## src/rtl/if_id_buffer.sv

```systemverilog
// if_id_buffer: two-entry in-order fetch-to-decode skid FIFO with flush, NOP fill and PC misalignment flag
module if_id_buffer #(
  parameter int DEPTH = 2
) (
  input  logic        i_clk,
  input  logic        i_rst,
  input  logic        i_flush,
  input  logic        i_if_valid,
  input  logic [31:0] i_if_pc,
  input  logic [31:0] i_if_instr,
  output logic        o_if_ready,
  output logic        o_id_valid,
  output logic [31:0] o_id_pc,
  output logic [31:0] o_id_instr,
  output logic        o_id_misalign,
  input  logic        i_id_ready
);
  localparam int AW = $clog2(DEPTH);
  localparam int CW = $clog2(DEPTH + 1);
  logic [31:0]   pc_q    [DEPTH];
  logic [31:0]   instr_q [DEPTH];
  logic [AW-1:0] head_q, head_d, tail_q, tail_d;
  logic [CW-1:0] count_q, count_d;
  logic          push, pop, we;
  assign o_if_ready    = count_q != CW'(DEPTH);
  assign o_id_valid    = count_q != '0;
  assign push          = i_if_valid && o_if_ready;
  assign pop           = o_id_valid && i_id_ready;
  assign we            = push && !i_flush;
  assign o_id_pc       = o_id_valid ? pc_q[head_q] : 32'h0000_0000;
  assign o_id_instr    = o_id_valid ? instr_q[head_q] : 32'h0000_0013;
  assign o_id_misalign = o_id_valid && (o_id_pc[1:0] != 2'b00);
  always_comb begin
    head_d  = i_flush ? '0 : head_q + AW'(pop);
    tail_d  = i_flush ? '0 : tail_q + AW'(push);
    count_d = i_flush ? '0 : count_q + CW'(push) - CW'(pop);
  end
  always_ff @(posedge i_clk) begin
    if (i_rst) begin
      head_q  <= '0;
      tail_q  <= '0;
      count_q <= '0;
    end else begin
      head_q  <= head_d;
      tail_q  <= tail_d;
      count_q <= count_d;
    end
  end
  always_ff @(posedge i_clk) begin
    if (we) begin
      pc_q[tail_q]    <= i_if_pc;
      instr_q[tail_q] <= i_if_instr;
    end
  end
endmodule
```

## config.mk

```make
export PLATFORM = ihp-sg13g2
export DESIGN_NAME = if_id_buffer
export DESIGN_NICKNAME = d
export VERILOG_FILES = /design/src/rtl/if_id_buffer.sv
export SDC_FILE = /design/constraint.sdc
export NUM_CORES = 1
export LEC_CHECK = 0
export BUFFER_PORTS_ARGS = -buffer_cell sg13g2_buf_4
export CORE_MARGIN = 22
export CORE_UTILIZATION = 56
export CTS_BUF_LIST = sg13g2_buf_8
export CTS_CLUSTER_DIAMETER = 80
export CTS_CLUSTER_SIZE = 6
export DETAILED_ROUTE_END_ITERATION = 7
export GPL_TIMING_DRIVEN = 0
export PLACE_DENSITY_LB_ADDON = 0.08
export SYNTH_ARGS = -nofsm -noshare
export SYNTH_HDL_FRONTEND = slang
export SYNTH_SLANG_ARGS = --single-unit
export TNS_END_PERCENT = 5
```

## constraint.sdc

```tcl
create_clock -name i_clk -period 1.2 [get_ports i_clk]
set_input_delay 0.06 -clock i_clk [delete_from_list [all_inputs] [get_ports i_clk]]
set_output_delay 0.06 -clock i_clk [all_outputs]
set_load 0.02 [all_outputs]
```

==> results.cfg, run 1 <==
[layout]
num-nets-final = 1015
fin_util_pct = 93.7
drive_above_1_share_pct = 35.7
synthToLayoutAreaGrowth_pct = 64.1
diodes = 0

[global_route]
grt_pass1_wl_mm = 41.7
grt_pass1_vias = 5533
antenna_found_initial = 0
grt_max_degree = 17
overflow = 0
grtUsageTotal_pct = 10.9

[worst_setup_path]
setup.worst_path.start_class = flop
crit_arrival_ns = 1.19
rrSetupSlack_ns = 0.01
cp-end-kind = output pin
crit_type = flop to output pin
critPathRequiredTime_ns = 1.14
reg2reg_to = instr_q[1][5]
rr_worst_depth = 8
r2r-start = count_q[1]
cp_max_fo = 8

[clocking]
cts_root_buf = buf_8
numCtsBuffers = 49
ctsLongestPathBuffers = 3
cts_tree = built
clock_sinks = 132
insertion_delay_ns = 0.30
clk_pin_slew_ns = 0.03
htreeDepth = 5

[floorplan]
initial_utilization_pct = 57.1
coreArea_um2 = 19800
die_area_um2 = 34600
fp.dieH_um = 186
num_rows = 37
taps = 0
die_x_um = 186
ios = 136

[logic_synthesis]
synth_ff_type = dfrbpq_1
syn_area_um2 = 11300
synthTopCellsByCount = dfrbpq_1 (132), nand2_1 (128), mux2_1 (125), a21oi_1 (65), buf_1 (16)
synth_area_leaders = dfrbpq_1 (57%), mux2_1 (20%), nand2_1 (8.2%)
avgSynthCellArea_um2 = 21.7
ys_seq_area_share_pct = 57.2
synth_top_area_share_pct = 57.2
synth.distinct_cells = 25
yosys_warnings = 1
syn_inst = 521
synth.ff_latch_count = 132
yosysTopAreaCell = dfrbpq_1
synth_most_common_cell = dfrbpq_1

[routing]
vias = 5634
via_per_inst = 5.94
ant_nets = 0
drtPass1Iterations = 4
totalWireLength_mm = 33.5
route.detailed.drc = 0
drt_iter0_drc = 480
routedWlPerCell_um = 35.3

[sta]
max_freq_mhz = 801
rsz0062_at_grt = yes
period_needed_ns = 1.25
hold_viol = 0
tightest_slew_ns = 0.153
clock_skew_ns = 0.00826
drv_fanout = 1
drv_slew = 0
setup_ws_ns = -0.0478
max_slew_margin_pct = 93.9
finalCritPeriodShare_pct = 104
setup_viol = 5

[power_and_ir_drop]
power_frac_seq_pct = 54.0
p_leak_nw = 340
p_switching_mw = 2.72
power.density_nw_per_um2 = 750
design_power_total_mw = 13.9
sw_frac_of_total_pct = 19.6
clkPwrFrac_pct = 32.7
comb_power_share_pct = 13.3
internal_power_mw = 11.2
irDropWorstVdd_mv = 30.4

[placed_design]
place.port_buffers = 134
place_congestion = 0.543
hpwl_mm = 18.5

[min_path]
holdPathStages = 3
hold_start = i_rst
hold_path_end = tail_q
min_path_type = primary input to flop

[flow_run]
drv_cap = 0

[run_status]
status = finished, violations left
violations = fanout limit, setup timing
[power groups by stage]
stage                     combinational (mW)  sequential (mW)  clock, mW
after CTS                               1.61             7.43       4.44
after detailed placement                1.33             7.46          0
after global routing                    1.96             7.58       4.73
after global placement                  1.26             7.41          0
final                                   1.85             7.52       4.55
after floorplan                        0.887             7.34          0
[layer usage]
metal	routed length, um	share of wire [%]	global-route usage [%]
Metal5	22	0.066	0
Metal3	12200	37	14.9
Metal2	18900	56	30.0
Metal4	2340	7.0	0.451
[flip-flops by register name (all words and copies together) (netlist names)]
| register | cells |
|---|---|
| tail_q | 1 |
| head_q | 1 |
| pc_q | 64 |
| count_q | 2 |
| instr_q | 64 |
[kinds of logic (layout without fill, tap and decap cells)]
family	after synthesis	count (layout)	share of synthesized area [%]
and+or+nand+nor	147	147	9.91
DFF	132	132	57.2
muxes	129	129	20.8
AOI/OAI and AO/OA	68	68	5.49
buffers and inverters	43	339	6.48
other	1	132	0.0642
xor gates and xnor gates	1	1	0.128
[worst max-delay path, cell delays in order, from the launching register on]
cell and delay, ns:
dfrbpq_2 0.21, inv_4 0.04, buf_8 0.07, buf_16 0.08, buf_8 0.07, buf_8 0.08, nand2_1 0.09, a21oi_2 0.13
buf_8 0.11
[metrics by stage]
step / instance area [um^2] / instances / hold slack (ns) / worst slack (ns) / setup TNS [ns]
final: 18600 / 948 / 0.0560 / -0.0478 / -0.108
after detailed placement: 14500 / 821 / 0.259 / -0.683 / -66.01
after floorplan: 12300 / 652 / 0.189 / 0.189 / 0
after global routing: 18600 / 948 / 0.0462 / -0.115 / -2.27
after CTS: 17600 / 939 / 0.0257 / -0.0428 / -0.603
after global placement: 14200 / 786 / 0.257 / 0.110 / 0
[final cells by class]
| class | count | area (um^2) |
|---|---|---|
| buffer | 35 | 965 |
| clock buffer | 49 | 1160 |
| clock inverter | 4 | 21.8 |
| fill | 359 | 1240 |
| inverter | 5 | 38.1 |
| multi-input combinational | 345 | 4470 |
| sequential | 132 | 6470 |
| tie | 132 | 958 |
| timing repair buffer | 246 | 4490 |
[repair_timing]
item | 4_1_cts | 5_1_grt
endpoints found under the hold margin | 130 | 0
setup buffers | 1 | 10
pin swaps | 13 | 16
gates resized for setup | 163 | 106
hold buffers | 66 | 0
endpoints found under the setup margin | 189 | 160
[cell usage in the layout (no fill, tap or decap), types with 3 or more instances in the layout]
cell type,n
dfrbpq_1,129
a21oi_2,48
buf_4,107
tiehi,132
buf_16,23
nand2_1,101
dfrbpq_2,3
mux2_1,125
dlygate4sd3_1,66
nand2_2,27
buf_1,13
mux2_2,4
a21oi_1,17
buf_8,120
nand3_1,4
inv_1,7
nor3_1,3
[worst max path at each step]
stage	start	slack (ns)	cells past startpoint	end
after floorplan	count_q[0]	0.19	7	pc_q[1][1]
after global placement	count_q[0]	0.11	6	o_id_instr[25]
after detailed placement	count_q[1]	-0.68	8	instr_q[1][28]
after CTS	head_q	-0.04	8	o_id_pc[28]
after global routing	head_q	-0.11	8	o_id_instr[12]
final	head_q	-0.05	8	o_id_instr[12]
Note: power is estimated with default switching activity, not from simulation.
==> run 2, diff against run 1 <==
--- a/config.mk
+++ b/config.mk
@@ -6,14 +6,17 @@
 export NUM_CORES = 1
 export LEC_CHECK = 0
 export BUFFER_PORTS_ARGS = -buffer_cell sg13g2_buf_4
+export CELL_PAD_IN_SITES_DETAIL_PLACEMENT = 0
+export CELL_PAD_IN_SITES_GLOBAL_PLACEMENT = 1
 export CORE_MARGIN = 22
-export CORE_UTILIZATION = 56
+export CORE_UTILIZATION = 47
 export CTS_BUF_LIST = sg13g2_buf_8
 export CTS_CLUSTER_DIAMETER = 80
 export CTS_CLUSTER_SIZE = 6
 export DETAILED_ROUTE_END_ITERATION = 7
 export GPL_TIMING_DRIVEN = 0
 export PLACE_DENSITY_LB_ADDON = 0.08
+export RECOVER_POWER = 100
 export SYNTH_ARGS = -nofsm -noshare
 export SYNTH_HDL_FRONTEND = slang
 export SYNTH_SLANG_ARGS = --single-unit
==> results.cfg, run 2 (synthesized netlist as in run 1, its figures left out) <==
[min_path]
hold_start = i_rst
min_path_type = primary input to flop

[routing]
drtPass1Iterations = 4
ant_nets = 0
via_per_inst = 5.15
route.detailed.drc = 0
routedWlPerCell_um = 27.4
totalWireLength_mm = 26.0
vias = 4883
metal2_length_mm = 14.9
wl_metal3_mm = 10.8
drt_iter0_drc = 188
wl_metal4_um = 358

[floorplan]
initial_utilization_pct = 48.3
num_rows = 40
die_area_um2 = 39700
taps = 0
fp.dieH_um = 199
coreArea_um2 = 23400
die_x_um = 199
ios = 136

[worst_setup_path]
startpoint = head_q
cpPeakStageDelay_ns = 0.20
path_buf_inv = 6
crit_type = flop to output pin
crit_chain = inv_4, buf_16, buf_16, buf_2, buf_8, nand2_1, a21oi_1, buf_4
crit_arrival_ns = 1.14
critPathRequiredTime_ns = 1.14
crit_family = buffers and inverters
cp_common_cell = buf_16
cp_slowest_cell = dfrbpq_2
cp-end-kind = output pin
r2r-start = count_q[1]
cp_max_fo = 8
setup.worst_path.start_class = flop

[sta]
hold_viol = 0
tightest_slew_ns = 0.194
max_freq_mhz = 833
setup_ws_ns = -0.000562
max_slew_margin_pct = 92.3
period_needed_ns = 1.20
setup_viol = 1
drv_slew = 0
clock_skew_ns = 0.00804
rsz0062_at_grt = yes
drv_fanout = 1
finalCritPeriodShare_pct = 100
timing.hold.ws_ns = 0.0106

[layout]
top_regs = instr_q (64), pc_q (64), count_q (2)
num-nets-final = 1016
drive_above_1_share_pct = 33.2
design_area_um2 = 18600
synthToLayoutAreaGrowth_pct = 64.4
final_common_cell = tiehi
fin_cells = 949
fin_util_pct = 79.3
n_fill_cell = 827
diodes = 0
layout_common_cells = tiehi (132), dfrbpq_1 (129), mux2_1 (125)

[clocking]
htreeDepth = 5
clock_sinks = 132
cts_tree = built
cts_root_buf = buf_8
numCtsBuffers = 49
clk_pin_slew_ns = 0.02
insertion_delay_ns = 0.30
ctsLongestPathBuffers = 3

[placed_design]
place_congestion = 0.541
place.port_buffers = 134
postPlaceCellArea_um2 = 14500
placedCellCount = 821
hpwl_mm = 18.7

[global_route]
grtUsageTotal_pct = 8.84
top_usage_layer = Metal2
overflow = 0
use_metal3_pct = 13.4
grt_max_degree = 17
grt_use_metal4_pct = 0
globalRoutemetal2Util_pct = 23.0
grt_pass1_wl_mm = 39.3
antenna_found_initial = 0
grt_pass1_vias = 5573

[run_status]
status = finished, violations left
violations = fanout limit, setup timing

[flow_run]
drv_cap = 0

[power_and_ir_drop]
irDropWorstVdd_mv = 7.03
power.density_nw_per_um2 = 734
p_leak_nw = 530
## run 2: cell count changes in the layout (fill, tap and decap cells not counted), sizes merged
cell	change
buf	+1
## run 2: worst reg2reg max path, stage delays in order, from the launching register on
cell	delay [ns]
dfrbpq_2	0.21
nor2b_1	0.22
inv_4	0.06
nand4_1	0.07
buf_8	0.09
buf_16	0.08
buf_16	0.08
buf_16	0.07
mux2_1	0.16
## run 2: area by class of cell
class	instances	area [um^2]	area share, %
flip-flops and latches	132	6470	34.8
repair buffers	247	4670	25.1
multi-input cells	345	4380	23.5
clock inverters	4	21.8	0.117
clock buffers	49	1160	6.22
tie cells	132	958	5.15
inverters	5	38.1	0.205
plain buffers	35	904	4.86
## run 2: repair_timing
item,in CTS,in global routing
pin swaps,6,14
setup buffers,7,5
setup endpoints to repair,189,159
cloned,0,0
endpoints found under the hold margin,130,0
resized for setup,194,48
hold buffers,66,0
## run 2: per-layer routing
layer	share of wire, %	vias up
Metal5	0	-
Metal4	1.4	0
Metal3	41	52
Metal2	57	2218
Metal1	-	2613
## run 2: report_power, final
group          switching (mW)  total, mW  internal, mW
Clock                    1.47       4.46          2.99
Sequential              0.321       7.42          7.10
Combinational           0.630       1.77          1.14
## run 2: worst paths after layout
check | slack [ns] | cells after the start | endpoint
setup / recovery | -0.0006 | 8 | o_id_instr[22]
hold / removal | 0.01 | 3 | count_q[0]
setup reg to reg | 0.02 | 8 | instr_q[1][13]
hold reg to reg | 0.31 | 1 | instr_q[0][15]
## run 2: metrics by stage
step | TNS [ns] | worst slack [ns] | power (mW)
finish | -0.000562 | -0.000562 | 13.6
floorplan | 0 | 0.189 | 8.22
CTS | -0.381 | -0.0358 | 13.6
global placement | 0 | 0.0358 | 8.68
global route | -3.19 | -0.0675 | 14.1
detailed placement | -73.70 | -0.675 | 8.78
==> run 3, diff against run 2 <==
--- a/config.mk
+++ b/config.mk
@@ -15,6 +15,7 @@
 export CTS_CLUSTER_SIZE = 6
 export DETAILED_ROUTE_END_ITERATION = 7
 export GPL_TIMING_DRIVEN = 0
+export MAX_ROUTING_LAYER = Metal4
 export PLACE_DENSITY_LB_ADDON = 0.08
 export RECOVER_POWER = 100
 export SYNTH_ARGS = -nofsm -noshare
==> results.cfg, run 3 (synthesized netlist as in run 1, its figures left out) <==
[layout]
layout_common_cells = tiehi (132), dfrbpq_1 (129), mux2_1 (125)
synthToLayoutAreaGrowth_pct = 64.8
regArea_um2 = 6470
final_common_cell = tiehi
multi_input_area_um2 = 4390
fin_util_pct = 79.5
n_fill_cell = 832
drive_above_1_share_pct = 33.5
diodes = 0
num-nets-final = 1017
top_regs = instr_q (64), pc_q (64), count_q (2)
fin_cells = 950

[routing]
ant_nets = 0
drtPass1Iterations = 4
routedWlPerCell_um = 27.5
via_per_inst = 5.08
vias = 4826
drt_iter0_drc = 163
route.detailed.drc = 0
totalWireLength_mm = 26.1

[worst_setup_path]
cpPeakStageDelay_ns = 0.20
cp_common_cell = buf_16
crit_family = buffers and inverters
rr_worst_depth = 8
cp-end-kind = output pin
crit_arrival_ns = 1.14
crit_chain = inv_4, buf_16, buf_16, buf_2, buf_8, nand2_1, a21oi_1, buf_4
reg2reg_to = instr_q[1][26]
path_buf_inv = 6
rrSetupSlack_ns = 0.03
critPathRequiredTime_ns = 1.14
crit_type = flop to output pin
setup.worst_path.start_class = flop
cp_slowest_cell = dfrbpq_2
cp_max_fo = 8
r2r-start = count_q[1]

[global_route]
antenna_found_initial = 0
globalRoutemetal2Util_pct = 23.0
overflow = 0
grt_pass1_wl_mm = 39.4
grtUsageTotal_pct = 12.3
grt_use_metal4_pct = 0
grt_pass1_vias = 5608
use_metal3_pct = 13.4
grt_max_degree = 17
top_usage_layer = Metal2

[floorplan]
num_rows = 40
initial_utilization_pct = 48.3
die_x_um = 199
coreArea_um2 = 23400
die_area_um2 = 39700
ios = 136
fp.dieH_um = 199
taps = 0

[sta]
setup_viol = 0
tightest_slew_ns = 0.195
setup_ws_ns = 0.00194
timing.hold.ws_ns = 0.0352
period_needed_ns = 1.20
drv_fanout = 1
drv_slew = 0
clock_skew_ns = 0.00663
max_freq_mhz = 835
max_slew_margin_pct = 92.2
rsz0062_at_grt = yes
finalCritPeriodShare_pct = 99.8
hold_viol = 0

[min_path]
hold_path_end = count_q[0]
hold_start = i_rst
min_path_type = primary input to flop
holdPathStages = 3

[placed_design]
place.port_buffers = 134
hpwl_mm = 18.7
pre_cts_ws_ns = -0.675
place_congestion = 0.673
placedCellCount = 821

[clocking]
clk_pin_slew_ns = 0.02
htreeDepth = 5
insertion_delay_ns = 0.30
clock_sinks = 132
cts_tree = built
ctsLongestPathBuffers = 3
cts_root_buf = buf_8
numCtsBuffers = 49

[power_and_ir_drop]
p_leak_nw = 527
power.density_nw_per_um2 = 733
irDropWorstVdd_mv = 6.46

[flow_run]
drv_cap = 0

[run_status]
violations = fanout limit
status = finished, violations left
-- run 3: changes by cell type in the layout (fill, tap and decap cells not counted), sizes merged --
| cell | before | now |
|---|---|---|
| buf | 265 | 266 |
-- run 3: final cells by class --
class | instances | share of cell area (%)
Clock buffer | 49 | 6.20
Clock inverter | 4 | 0.117
Buffer | 36 | 4.90
Multi-Input combinational cell | 345 | 23.6
Inverter | 5 | 0.204
Tie cell | 132 | 5.14
Sequential cell | 132 | 34.7
Timing Repair Buffer | 247 | 25.2
-- run 3: per-layer routing --
| metal | share of wire (%) | up-vias | wire (um) |
|---|---|---|---|
| Metal4 | 0.59 | 0 | 155 |
| Metal1 | - | 2610 | - |
| Metal2 | 59 | 2193 | 15300 |
| Metal5 | 0 | - | 0 |
| Metal3 | 41 | 23 | 10700 |
-- run 3: repair_timing --
item / CTS / global route
setup endpoints to repair: 189 / 159
setup buffers: 7 / 5
hold buffers: 66 / 0
pin swaps: 6 / 13
hold endpoints to repair: 130 / 0
gates resized for setup: 194 / 57
-- run 3: worst register-to-register path: cells and delay by family, from the launching register on --
kind          cells  stage delay [ns]
buf+inv           5             0.38
simple gates      2             0.29
flops             1             0.21
mux               1             0.16
-- run 3: how the worst max path moves through the flow --
stage	from	end	slack (ns)	depth (start not counted)
global placement	count_q[0]	o_id_pc[0]	0.04	6
floorplan	count_q[0]	pc_q[1][1]	0.19	7
finish	head_q	o_id_instr[22]	0.002	8
CTS	head_q	o_id_instr[4]	-0.04	8
global route	head_q	o_id_instr[4]	-0.07	8
detailed placement	count_q[1]	instr_q[1][22]	-0.68	8
-- run 3: power by group --
| group | switching [mW] | internal (mW) |
|---|---|---|
| combinational | 0.635 | 1.14 |
| clock | 1.47 | 2.99 |
| sequential | 0.322 | 7.10 |
-- run 3: stage by stage --
step	setup TNS, ns	cell area [um^2]	power, mW
6_report	0	18600	13.7
5_1_grt	-3.24	18600	14.1
4_1_cts	-0.381	17900	13.6
3_5_place_dp	-73.70	14500	8.78
3_3_place_gp	0	14200	8.68
2_1_floorplan	0	12300	8.22
